==> src/rtl/mem_pkg.sv <==
// Shared definitions for the memory-access pipeline stage: widths, writeback
// select encodings, FSM states and the writeback mux.
package mem_pkg;

  localparam int DATA_W          = 32;
  localparam int REG_W           = 5;
  localparam int CNT_W           = 8;
  localparam int TIMEOUT_DEFAULT = 255;

  typedef enum logic [1:0] {
    WB_ALU  = 2'b00,
    WB_MEM  = 2'b01,
    WB_NPC  = 2'b10,
    WB_ZERO = 2'b11
  } wb_sel_e;

  typedef enum logic {
    ST_IDLE   = 1'b0,
    ST_ACCESS = 1'b1
  } state_e;

  // WB_MEM only ever commits on a completed access, so rdata is valid there.
  function automatic logic [DATA_W-1:0] wb_select(
    input logic [1:0]        sel,
    input logic [DATA_W-1:0] alu,
    input logic [DATA_W-1:0] npc,
    input logic [DATA_W-1:0] rdata
  );
    logic [DATA_W-1:0] res;
    res = '0;
    case (wb_sel_e'(sel))
      WB_ALU:  res = alu;
      WB_MEM:  res = rdata;
      WB_NPC:  res = npc;
      WB_ZERO: res = '0;
      default: res = '0;
    endcase
    return res;
  endfunction

endpackage

==> src/rtl/reg_mem2wb.sv <==
// MEM/WB pipeline register. A bubble cycle drops the write enable and holds
// the destination and data so downstream sees a stable no-op.
module reg_mem2wb
  import mem_pkg::*;
(
  input  logic              clock,
  input  logic              reset,
  input  logic              bubble,
  input  logic              reg_write_in,
  input  logic [REG_W-1:0]  num_write_in,
  input  logic [DATA_W-1:0] wb_data_in,
  output logic              reg_write_out,
  output logic [REG_W-1:0]  num_write_out,
  output logic [DATA_W-1:0] wb_data_out
);

  always_ff @(posedge clock or posedge reset) begin
    if (reset) begin
      reg_write_out <= 1'b0;
      num_write_out <= '0;
      wb_data_out   <= '0;
    end else if (bubble) begin
      reg_write_out <= 1'b0;
    end else begin
      reg_write_out <= reg_write_in;
      num_write_out <= num_write_in;
      wb_data_out   <= wb_data_in;
    end
  end

endmodule

==> src/rtl/mem_stage.sv <==
// MEM pipeline stage: issues loads/stores to a ready-handshaked data memory,
// stalls upstream while the access is outstanding and aborts on timeout.
module mem_stage
  import mem_pkg::*;
#(
  parameter int TIMEOUT_CYCLES = TIMEOUT_DEFAULT
) (
  input  logic              clock,
  input  logic              reset,
  input  logic              mem_write_in,
  input  logic [1:0]        s_data_write_in,
  input  logic              reg_write_in,
  input  logic [DATA_W-1:0] npc_in,
  input  logic [DATA_W-1:0] alu_res_in,
  input  logic [DATA_W-1:0] gpr_b_in,
  input  logic [REG_W-1:0]  num_write_in,
  output logic              dmem_req,
  output logic              dmem_we,
  output logic [DATA_W-1:0] dmem_addr,
  output logic [DATA_W-1:0] dmem_wdata,
  input  logic              dmem_ready,
  input  logic [DATA_W-1:0] dmem_rdata,
  output logic              stall_out,
  output logic              reg_write_out,
  output logic [REG_W-1:0]  num_write_out,
  output logic [DATA_W-1:0] wb_data_out,
  output logic              err_out
);

  // Last ACCESS cycle index: the counter starts at zero on entry, so the
  // abort fires on the TIMEOUT_CYCLES-th cycle without ready.
  localparam logic [CNT_W-1:0] CNT_LAST = CNT_W'(TIMEOUT_CYCLES - 1);

  state_e            state, state_nxt;
  logic [CNT_W-1:0]  cnt, cnt_nxt;
  logic              mem_op;
  logic              stall;
  logic              bubble;
  logic              start;
  logic              finish;
  logic              abort;
  logic [DATA_W-1:0] wb_data;

  assign mem_op = mem_write_in | (s_data_write_in == WB_MEM);

  always_comb begin
    state_nxt = state;
    cnt_nxt   = cnt;
    stall     = 1'b0;
    bubble    = 1'b1;
    start     = 1'b0;
    finish    = 1'b0;
    abort     = 1'b0;
    case (state)
      ST_IDLE: begin
        if (mem_op) begin
          stall     = 1'b1;
          start     = 1'b1;
          cnt_nxt   = '0;
          state_nxt = ST_ACCESS;
        end else begin
          bubble = 1'b0;
        end
      end
      ST_ACCESS: begin
        // Ready takes priority over a coincident timeout.
        if (dmem_ready) begin
          bubble    = 1'b0;
          finish    = 1'b1;
          state_nxt = ST_IDLE;
        end else if (cnt == CNT_LAST) begin
          abort     = 1'b1;
          state_nxt = ST_IDLE;
        end else begin
          stall   = 1'b1;
          cnt_nxt = cnt + 1'b1;
        end
      end
      default: begin
        state_nxt = ST_IDLE;
      end
    endcase
  end

  assign stall_out = stall & ~reset;
  assign wb_data   = wb_select(s_data_write_in, alu_res_in, npc_in, dmem_rdata);

  // FSM, wait counter and sticky error
  always_ff @(posedge clock or posedge reset) begin
    if (reset) begin
      state   <= ST_IDLE;
      cnt     <= '0;
      err_out <= 1'b0;
    end else begin
      state <= state_nxt;
      cnt   <= cnt_nxt;
      if (abort) begin
        err_out <= 1'b1;
      end
    end
  end

  // Memory request register: captured on ACCESS entry, held until done
  always_ff @(posedge clock or posedge reset) begin
    if (reset) begin
      dmem_req   <= 1'b0;
      dmem_we    <= 1'b0;
      dmem_addr  <= '0;
      dmem_wdata <= '0;
    end else if (start) begin
      dmem_req   <= 1'b1;
      dmem_we    <= mem_write_in;
      dmem_addr  <= {alu_res_in[DATA_W-1:2], 2'b00};
      dmem_wdata <= gpr_b_in;
    end else if (finish || abort) begin
      dmem_req <= 1'b0;
    end
  end

  reg_mem2wb u_mem2wb (
    .clock         (clock),
    .reset         (reset),
    .bubble        (bubble),
    .reg_write_in  (reg_write_in),
    .num_write_in  (num_write_in),
    .wb_data_in    (wb_data),
    .reg_write_out (reg_write_out),
    .num_write_out (num_write_out),
    .wb_data_out   (wb_data_out)
  );

endmodule

==> config.mk <==
export PLATFORM = ihp-sg13g2
export DESIGN_NAME = mem_stage
export DESIGN_NICKNAME = d
export VERILOG_FILES = /design/src/rtl/mem_pkg.sv /design/src/rtl/reg_mem2wb.sv /design/src/rtl/mem_stage.sv
export SDC_FILE = /design/constraint.sdc
export NUM_CORES = 1
export LEC_CHECK = 0
export BUFFER_PORTS_ARGS = -buffer_cell sg13g2_buf_2
export CAP_MARGIN = 25
export CORE_ASPECT_RATIO = 0.5
export CORE_MARGIN = 20
export CORE_UTILIZATION = 50
export CTS_BUF_LIST = sg13g2_buf_4
export CTS_CLUSTER_SIZE = 5
export DETAILED_ROUTE_END_ITERATION = 10
export PLACE_DENSITY = 0.84
export SYNTH_ARGS = -nofsm -noshare
export SYNTH_HDL_FRONTEND = slang
export SYNTH_SLANG_ARGS = --single-unit
==> constraint.sdc <==
create_clock -name clock -period 2.7 [get_ports clock]
set_input_delay 0 -clock clock [delete_from_list [all_inputs] [get_ports clock]]
set_output_delay 0 -clock clock [all_outputs]
set_load 0.1 [all_outputs]
==> results of run 1 <==
## area by class of cell
type,instances,share of cell area [%]
Inverter,8,0.321
Sequential cell,112,40.5
Tie cell,2,0.107
Multi-Input combinational cell,282,25.9
Clock buffer,17,1.82
Timing Repair Buffer,397,31.3
## path summary, 6_finish.rpt
kind                                startpoint                              endpoint  slack [ps]  cells past startpoint
max                            state$_DFF_PP0_            dmem_wdata[11]$_DFFE_PP0P_         960                      7
min                                 npc_in[19]  u_mem2wb.wb_data_out[19]$_DFFE_PP0N_          20                      4
max reg2reg                    state$_DFF_PP0_            dmem_wdata[11]$_DFFE_PP0P_         960                      7
min reg2reg                err_out$_DFFE_PP0P_                   err_out$_DFFE_PP0P_         300                      1
max in group asynchronous                reset             dmem_wdata[2]$_DFFE_PP0P_        1330                      7
min in group asynchronous                reset                    cnt[3]$_DFFE_PP0P_         380                      3
## cell usage in the layout, fill, tap and decap left out, drive strengths merged, types with 3 or more instances in the layout
master and instances:
nand2 35, or3 3, dlygate4sd3 101, a21o 7, nor3 4, nor2b 35
nand3 4, o21ai 34, mux2 100, dfrbpq 112, nand2b 6, a221oi 4
a21oi 34, buf 313, and4 5, inv 8
## worst min-delay path: cells and delay by family
| family | cells | cell delay, ps |
|---|---|---|
| AOI/OAI and AO/OA | 1 | 70 |
| buffers and inverters | 1 | 60 |
| muxes | 1 | 120 |
| and+or+nand+nor | 1 | 40 |
## cells by family after synthesis
kind of cell,Yosys count,synth area share [%]
compound gates,79,8.19
xor+xnor,1,0.153
buf+inv,44,4.78
flops,112,58.0
mux,100,19.2
other cells,1,0.0767
simple gates,102,9.63
## state kept, by name, summed over array words and instances, names as in the netlist, 5 cells and up
name and flops:
dmem_wdata 32, u_mem2wb.wb_data_out 32, dmem_addr 30, cnt 8, u_mem2wb.num_write_out 5
## power by group through the flow
stage                     registers, mW  logic, mW  clock network [mW]
after detailed placement           2.98       2.44                   0
after global placement             2.97       2.42                   0
final                              2.97       2.55               0.576
after global routing               3.00       2.63               0.634
after floorplan                    4.39      0.521                   0
after CTS                          2.96       2.53               0.580
## layer usage
layer   part of all wire [%]  track usage [%]
Metal2                    59             32.2
Metal3                    32             12.3
Metal4                   8.2             1.26
Metal5                  0.18                0
==> impl_metrics.env, run 1 <==
export IMPL_layoutNonFillerInstCount=818
export IMPL_syn_to_final_growth_pct=43.2
export IMPL_tightest_slew_ps=310
export IMPL_path_class="register to register"
export IMPL_via_per_inst=6.13
export IMPL_worst_path_max_fanout=8
export IMPL_port_buffers=243
export IMPL_die_w_um=235
export IMPL_hold_ws_ps=20.0
export IMPL_wl_metal4_mm=2.24
export IMPL_rsz0062_at_grt="false"
export IMPL_max_stage_delay_ps=250
export IMPL_yosys_top_cells_area="dfrbpq_1 58%, mux2_1 19%, nor2b_1 3.4%"
export IMPL_fin_crit_ps=1740
export IMPL_slew_violations=0
export IMPL_post_cts_resized=0
export IMPL_clockPowerShare_pct=9.4
export IMPL_clock_fmax_mhz=576
export IMPL_wl_per_cell_um=33.4
export IMPL_root_buffer="buf_4"
export IMPL_drive_gt1_share_pct=32.2
export IMPL_cts_sinks=112
export IMPL_slew_limit_headroom_pct=87.7
export IMPL_grt_pass1_vias=4878
export IMPL_crit_family="buffers and inverters"
export IMPL_ff_latch_area_mm2=0.00549
export IMPL_dieHeight_um=137
export IMPL_fin_util_pct=73.9
export IMPL_grt_pass1_wl_mm=39.2
export IMPL_pin_count=246
export IMPL_metal2_length_mm=16.2
export IMPL_worst_setup_path_start_kind="register"
export IMPL_critical_path_slowest_cell="dfrbpq_1"
export IMPL_start_util_pct=51.6
export IMPL_hpwl_mm=19.0
export IMPL_syn_inst=439
export IMPL_ys_ff_latch=112
export IMPL_worst_path_buf_inv=5
export IMPL_metal3_length_mm=8.80
export IMPL_taps=0
export IMPL_gp_congestion=0.548
export IMPL_peakVddDrop_mv=9.15
export IMPL_placement_setup_worst_slack_ps=1010
export IMPL_final_cell_area_mm2=0.0135
export IMPL_p_sw_mw=2.40
export IMPL_ys_types=27
export IMPL_violations="max-fanout violations"
export IMPL_fp_dieArea_mm2=0.0322
export IMPL_cts_tree="done"
export IMPL_yosysTopAreaCell="dfrbpq_1"
export IMPL_antenna_found_initial=0
export IMPL_power_mw=6.10
export IMPL_core_area_mm2=0.0183
export IMPL_yosysMostFrequentCell="dfrbpq_1"
export IMPL_cts_hold_buf=101
export IMPL_fin_crit_sh_pct=64.3
export IMPL_placed_area_mm2=0.0117
export IMPL_p_per_area_mw_per_mm2=451
export IMPL_synth_ff_type="dfrbpq_1"
export IMPL_status="complete, but fails checks"
export IMPL_dr_pass1_iters=4
export IMPL_seqPwrFrac_pct=48.7
export IMPL_clkTransAtPathRegs_ps=60
export IMPL_cp_common_cell="buf_1"
export IMPL_synth_avg_cell_area_um2=21.5
export IMPL_nNetsFinal=960
export IMPL_finalHoldViolations=0
export IMPL_clock_latency_ps=300
export IMPL_worst_ep_required_time_ps=2880
export IMPL_path_cells="a21oi_2, buf_1, buf_1, buf_1, buf_1, buf_1, mux2_1"
export IMPL_syn_cell_area_mm2=0.00946
export IMPL_layout_setup_ws_ps=963
export IMPL_comb_power_share_pct=41.8
export IMPL_cts_setup_buffers=0
export IMPL_rows=25
export IMPL_skew_ps=7.16
export IMPL_grt_use_total_pct=10.8
export IMPL_grt_remaining_overflow=0
export IMPL_grt_max_degree=17
export IMPL_routed_wl_mm=27.3
export IMPL_synth_top_cell_area_share_pct=58.0
export IMPL_synth_yosys_seq_area_share_pct=58.0
export IMPL_finalSetupTns_ps=0
export IMPL_hold_class="primary input to register"
export IMPL_setup_violations=0
export IMPL_yosys_top_cells_count="112 x dfrbpq_1, 100 x mux2_1, 35 x nand2_1, 35 x nor2b_1, 34 x o21ai_1"
export IMPL_p_int_mw=3.71
export IMPL_crit_arrival_ps=1910
export IMPL_dp_cells=700
export IMPL_antenna_violating_nets_post_route=0
export IMPL_cts_max_level=4
export IMPL_multi_input_area_mm2=0.00351
export IMPL_cts_buffers_inserted=17
export IMPL_cts_max_path_buffers=2
export IMPL_drtIter0Drc=335
export IMPL_drc=0
export IMPL_cp_end_kind="register"
export IMPL_yosysWarnings=1
export IMPL_fanout_violations=1
export IMPL_switching_share_pct=39.3
export IMPL_drv_cap=0
export IMPL_vias=5015
export IMPL_insertedDiodeCount=0
export IMPL_p_leak_nw=430
export IMPL_nFillCells=703
(Power assumes the default switching activity.)
==> inputs of run 2 (changes only) <==
CORE_UTILIZATION = 45   (was 50)
PLACE_DENSITY = 0.8   (was 0.84)
clock period = 1.5 ns   (was 2.7 ns; I/O delays follow)
==> run 2 against run 1 <==
  * The flow still finishes with violations (max-fanout violations)
  * Flip-flop and latch count unchanged
  * Worst hold slack worse by 2.4 ps
  * Register-to-register slack worse by 720 ps
  * Combinational power up 80%
  * Worst setup slack worse by 790 ps
  * Utilization down 5.9 points
  * Power up 80%
  * Global-route usage down 0.94 points
  * Largest cell class unchanged
==> impl_metrics.env, run 2 (synthesis results as in run 1) <==
export IMPL_status="complete, but fails checks"
export IMPL_violations="max-fanout violations"
export IMPL_worst_ep_required_time_ps=1500
export IMPL_dieHeight_um=143
export IMPL_antenna_found_initial=0
export IMPL_p_sw_mw=4.30
export IMPL_largest_registers="dmem_wdata x32, u_mem2wb.wb_data_out x32, dmem_addr x30"
export IMPL_antenna_violating_nets_post_route=0
export IMPL_comb_power_share_pct=41.8
export IMPL_wl_per_cell_um=32.6
export IMPL_grt_pass1_wl_mm=38.2
export IMPL_hpwl_mm=19.4
export IMPL_final_common_cell="buf_2"
export IMPL_via_per_inst=5.95
export IMPL_finalHoldViolations=0
export IMPL_final_cell_area_mm2=0.0137
export IMPL_pin_count=246
export IMPL_skew_ps=13.9
export IMPL_clock_fmax_mhz=756
export IMPL_power_mw=11.0
export IMPL_setup_violations=0
export IMPL_path_class="register to primary output"
export IMPL_clkTransAtPathRegs_ps=50
export IMPL_r2r_end="u_mem2wb.wb_data_out[31]$_DFFE_PP0N_"
export IMPL_cp_end_kind="primary output"
export IMPL_drc=0
export IMPL_p_int_mw=6.69
export IMPL_fin_crit_sh_pct=88.2
export IMPL_switching_share_pct=39.1
export IMPL_fin_util_pct=68.0
export IMPL_placed_area_mm2=0.0117
export IMPL_gp_congestion=0.529
export IMPL_port_buffers=243
export IMPL_taps=0
export IMPL_hold_class="primary input to register"
export IMPL_root_buffer="buf_4"
export IMPL_reg2reg_slack_ps=240
export IMPL_grt_pass1_vias=4860
export IMPL_die_w_um=245
export IMPL_start_util_pct=47.1
export IMPL_nNetsFinal=969
export IMPL_worst_path_max_fanout=7
export IMPL_clock_latency_ps=310
export IMPL_crit_end="stall_out"
export IMPL_cts_max_path_buffers=2
export IMPL_grt_remaining_overflow=0
export IMPL_rsz0062_at_grt="false"
export IMPL_crit_start="state$_DFF_PP0_"
export IMPL_rr_worst_depth=5
export IMPL_crit_arrival_ps=1320
export IMPL_cts_tree="done"
export IMPL_fanout_violations=1
export IMPL_cts_max_level=4
export IMPL_seqPwrFrac_pct=48.5
export IMPL_tightest_slew_ps=313
export IMPL_clockPowerShare_pct=9.7
export IMPL_layoutNonFillerInstCount=827
export IMPL_slew_limit_headroom_pct=87.5
export IMPL_regToRegStartpoint="state$_DFF_PP0_"
export IMPL_grt_use_total_pct=9.87
export IMPL_grt_max_degree=17
export IMPL_insertedDiodeCount=0
export IMPL_routed_wl_mm=27.0
export IMPL_layout_common_cells="245 x buf_2, 112 x dfrbpq_1, 102 x dlygate4sd3_1"
export IMPL_core_area_mm2=0.0201
export IMPL_drtIter0Drc=371
export IMPL_finalSetupTns_ps=0
export IMPL_vias=4922
export IMPL_rows=26
export IMPL_p_per_area_mw_per_mm2=804
export IMPL_drive_gt1_share_pct=32.4
export IMPL_syn_to_final_growth_pct=44.5
export IMPL_slew_violations=0
export IMPL_cts_sinks=112
export IMPL_peakVddDrop_mv=11.2
export IMPL_fin_crit_ps=1320
export IMPL_min_path_cells=4
export IMPL_dr_pass1_iters=5
export IMPL_worst_setup_path_start_kind="register"
export IMPL_cts_buffers_inserted=17
export IMPL_dp_cells=706
export IMPL_p_leak_nw=528
export IMPL_fp_dieArea_mm2=0.0349
export IMPL_drv_cap=0
## run 2: cell count changes in the layout (fill, tap and decap cells not counted), sizes merged
| cell | before | now |
|---|---|---|
| buf | 313 | 321 |
| dlygate4sd3 | 101 | 102 |
## run 2: layout make-up
type                            instances  area, um2
Fill cell                             879       6430
Multi-Input combinational cell        282       3520
Timing Repair Buffer                  406       4350
Sequential cell                       112       5490
Clock buffer                           17        247
Inverter                                8       45.4
Tie cell                                2       14.5
## run 2: timing repair
item                                    in CTS  in global routing
setup buffers                                0                  2
endpoints found under the hold margin      102                  0
endpoints found under the setup margin       0                  1
gates resized for setup                      0                  2
hold buffers                               102                  0
## run 2: layer usage
metal	share of wire, %	wire, um	GRT usage, %
Metal2	61	16500	29.8
Metal3	31	8480	11.0
Metal4	7.5	2030	1.61
Metal5	0	0	0
## run 2: through the flow
step	worst slack, ps	hold slack (ps)
after CTS	3.89	2.25
after global placement	311	152
after detailed placement	255	152
after global routing	62.3	4.82
after floorplan	262	83.9
final	177	17.5
## run 2: how the worst min path moves through the flow
stage / endpoint / startpoint / slack [ps]
after global placement: u_mem2wb.reg_write_out$_DFF_PP0_ / reg_write_in / 150
after detailed placement: u_mem2wb.reg_write_out$_DFF_PP0_ / reg_write_in / 150
after CTS: u_mem2wb.wb_data_out[29]$_DFFE_PP0N_ / npc_in[29] / 2
after global routing: u_mem2wb.wb_data_out[20]$_DFFE_PP0N_ / dmem_rdata[20] / 5
after floorplan: u_mem2wb.reg_write_out$_DFF_PP0_ / reg_write_in / 80
final: u_mem2wb.wb_data_out[29]$_DFFE_PP0N_ / npc_in[29] / 20
## run 2: power groups by stage
stage	Clock, mW	Combinational, mW	Sequential [mW]
3_3_place_gp	0	4.37	5.35
3_5_place_dp	0	4.41	5.37
2_1_floorplan	0	0.938	7.89
5_1_grt	1.19	4.75	5.38
6_report	1.06	4.60	5.33
4_1_cts	1.06	4.58	5.32
## run 2: worst max-delay path: stages (launching register included)
cell and delay (ps):
dfrbpq_1 280, nor2b_2 210, buf_1 150, a21oi_2 150, nor2_2 120, buf_16 120
==> inputs of run 3 (changes only) <==
CORE_ASPECT_RATIO = default   (was 0.5)
==> run 3 against run 2 <==
  * The run still ends with max-fanout violations unresolved
  * Routed wire length up 0.97%
  * Worst setup slack worse by 87 ps
  * Global-route usage up 0.45 points
  * Utilization down 0.55 points
  * Design area down 0.27%
  * Sequential power about the same
  * Critical path type unchanged
  * Largest power group unchanged
==> impl_metrics.env, run 3 (synthesis results as in run 1) <==
export IMPL_drv_cap=0
export IMPL_cts_sinks=112
export IMPL_fin_util_pct=67.5
export IMPL_worst_ep_required_time_ps=1500
export IMPL_skew_ps=6.14
export IMPL_antenna_found_initial=0
export IMPL_cts_max_level=4
export IMPL_cts_buffers_inserted=17
export IMPL_insertedDiodeCount=0
export IMPL_p_leak_nw=542
export IMPL_drive_gt1_share_pct=32.5
export IMPL_finalHoldViolations=0
export IMPL_grt_busiest_layer="Metal2"
export IMPL_grtUsagemetal4_pct=0.596
export IMPL_multi_input_area_mm2=0.00352
export IMPL_final_common_cell="buf_2"
export IMPL_metal2_length_mm=14.4
export IMPL_wl_metal4_mm=1.05
export IMPL_worst_setup_path_start_kind="register"
export IMPL_fin_crit_ps=1410
export IMPL_gp_congestion=0.621
export IMPL_clock_latency_ps=290
export IMPL_slew_limit_headroom_pct=88.2
export IMPL_peakVddDrop_mv=9.77
export IMPL_wl_per_cell_um=32.9
export IMPL_clkTransAtPathRegs_ps=50
export IMPL_fanout_violations=1
export IMPL_path_cells="nor2b_1, nand3_1, a21oi_2, nor2_1, buf_16"
export IMPL_setup_violations=0
export IMPL_critical_path_slowest_cell="dfrbpq_1"
export IMPL_gr_usage_metal2_pct=26.1
export IMPL_fp_dieArea_mm2=0.0342
export IMPL_finalSetupTns_ps=0
export IMPL_dieHeight_um=185
export IMPL_rr_worst_depth=5
export IMPL_hpwl_mm=20.0
export IMPL_largest_registers="dmem_wdata x32, u_mem2wb.wb_data_out x32, dmem_addr x30"
export IMPL_layout_common_cells="247 x buf_2, 112 x dfrbpq_1, 100 x mux2_1"
export IMPL_ff_latch_area_mm2=0.00549
export IMPL_cts_max_path_buffers=2
export IMPL_clock_fmax_mhz=709
export IMPL_worst_path_max_fanout=8
export IMPL_max_stage_delay_ps=260
export IMPL_hold_class="primary input to register"
export IMPL_routed_wl_mm=27.2
export IMPL_rows=37
export IMPL_grt_pass1_vias=4970
export IMPL_status="complete, but fails checks"
export IMPL_cp_end_kind="primary output"
export IMPL_nNetsFinal=969
export IMPL_drc=0
export IMPL_dr_pass1_iters=4
export IMPL_fin_crit_sh_pct=94.0
export IMPL_grt_pass1_wl_mm=38.7
export IMPL_start_util_pct=46.8
export IMPL_port_buffers=243
export IMPL_core_area_mm2=0.0202
export IMPL_crit_arrival_ps=1410
export IMPL_taps=0
export IMPL_drtIter0Drc=341
export IMPL_root_buffer="buf_4"
export IMPL_hold_ws_ps=10.3
export IMPL_tightest_slew_ps=297
export IMPL_syn_to_final_growth_pct=44.1
export IMPL_vias=4869
export IMPL_die_w_um=185
export IMPL_cts_tree="done"
export IMPL_pin_count=246
export IMPL_via_per_inst=5.89
export IMPL_metal3_length_mm=11.8
export IMPL_grt_use_total_pct=10.3
export IMPL_p_per_area_mw_per_mm2=804
export IMPL_nFillCells=865
export IMPL_grt_max_degree=17
export IMPL_violations="max-fanout violations"
export IMPL_slew_violations=0
export IMPL_power_mw=11.0
export IMPL_use_metal3_pct=15.9
export IMPL_path_class="register to primary output"
export IMPL_antenna_violating_nets_post_route=0
export IMPL_min_path_cells=4
export IMPL_grt_remaining_overflow=0
==> run 3: cell count changes in the layout (fill, tap and decap cells not counted) <==
cell,before,now
dlygate4sd3_1,102,98
buf_1,58,60
buf_2,245,247
nor2_1,1,2
nor2_2,1,0
==> run 3: final cells by class <==
cell class	count	share of cell area, %
repair buffers	406	31.7
tie cells	2	0.106
flip-flops and latches	112	40.2
inverters	8	0.333
multi-input cells	282	25.8
clock buffers	17	1.81
==> run 3: final timing paths <==
kind / from / end / slack, ps
setup / recovery: cnt[1]$_DFFE_PP0P_ / stall_out / 90
hold / removal: npc_in[17] / u_mem2wb.wb_data_out[17]$_DFFE_PP0N_ / 10
setup reg to reg: cnt[1]$_DFFE_PP0P_ / cnt[7]$_DFFE_PP0P_ / 310
hold reg to reg: err_out$_DFFE_PP0P_ / err_out$_DFFE_PP0P_ / 290
max in group asynchronous: reset / dmem_addr[29]$_DFFE_PP0P_ / 930
min in group asynchronous: reset / u_mem2wb.wb_data_out[5]$_DFFE_PP0N_ / 160
==> run 3: worst max-delay path, delay by kind of cell, from the launching register on <==
kind                   cells  cell delay [ps]
AO/OA/AOI/OAI              1              220
buffers and inverters      1              120
flip-flops                 1              260
AND/OR/NAND/NOR            3              530
==> run 3: what timing repair did <==
action,in CTS,in global routing
setup buffers,0,2
hold endpoints to repair,94,4
gates resized for setup,0,1
hold buffers,94,4
endpoints found under the setup margin,0,1
==> run 3: power breakdown <==
| group | switching [mW] | internal [mW] |
|---|---|---|
| Combinational | 3.35 | 1.24 |
| Sequential | 0.309 | 5.04 |
| Clock | 0.610 | 0.416 |
| Total | 4.27 | 6.69 |
==> run 3: layer usage <==
metal	part of all wire, %	vias up
Metal4	3.9	0
Metal5	0	-
Metal3	43	181
Metal1	-	2388
Metal2	53	2300
==> run 3: metrics by stage <==
stage	instances	area (um2)	worst slack, ps
2_1_floorplan	440	9470	262
3_3_place_gp	710	11800	299
3_5_place_dp	710	11800	283
4_1_cts	821	13500	11.5
5_1_grt	827	13600	-25.1
6_report	827	13600	89.5
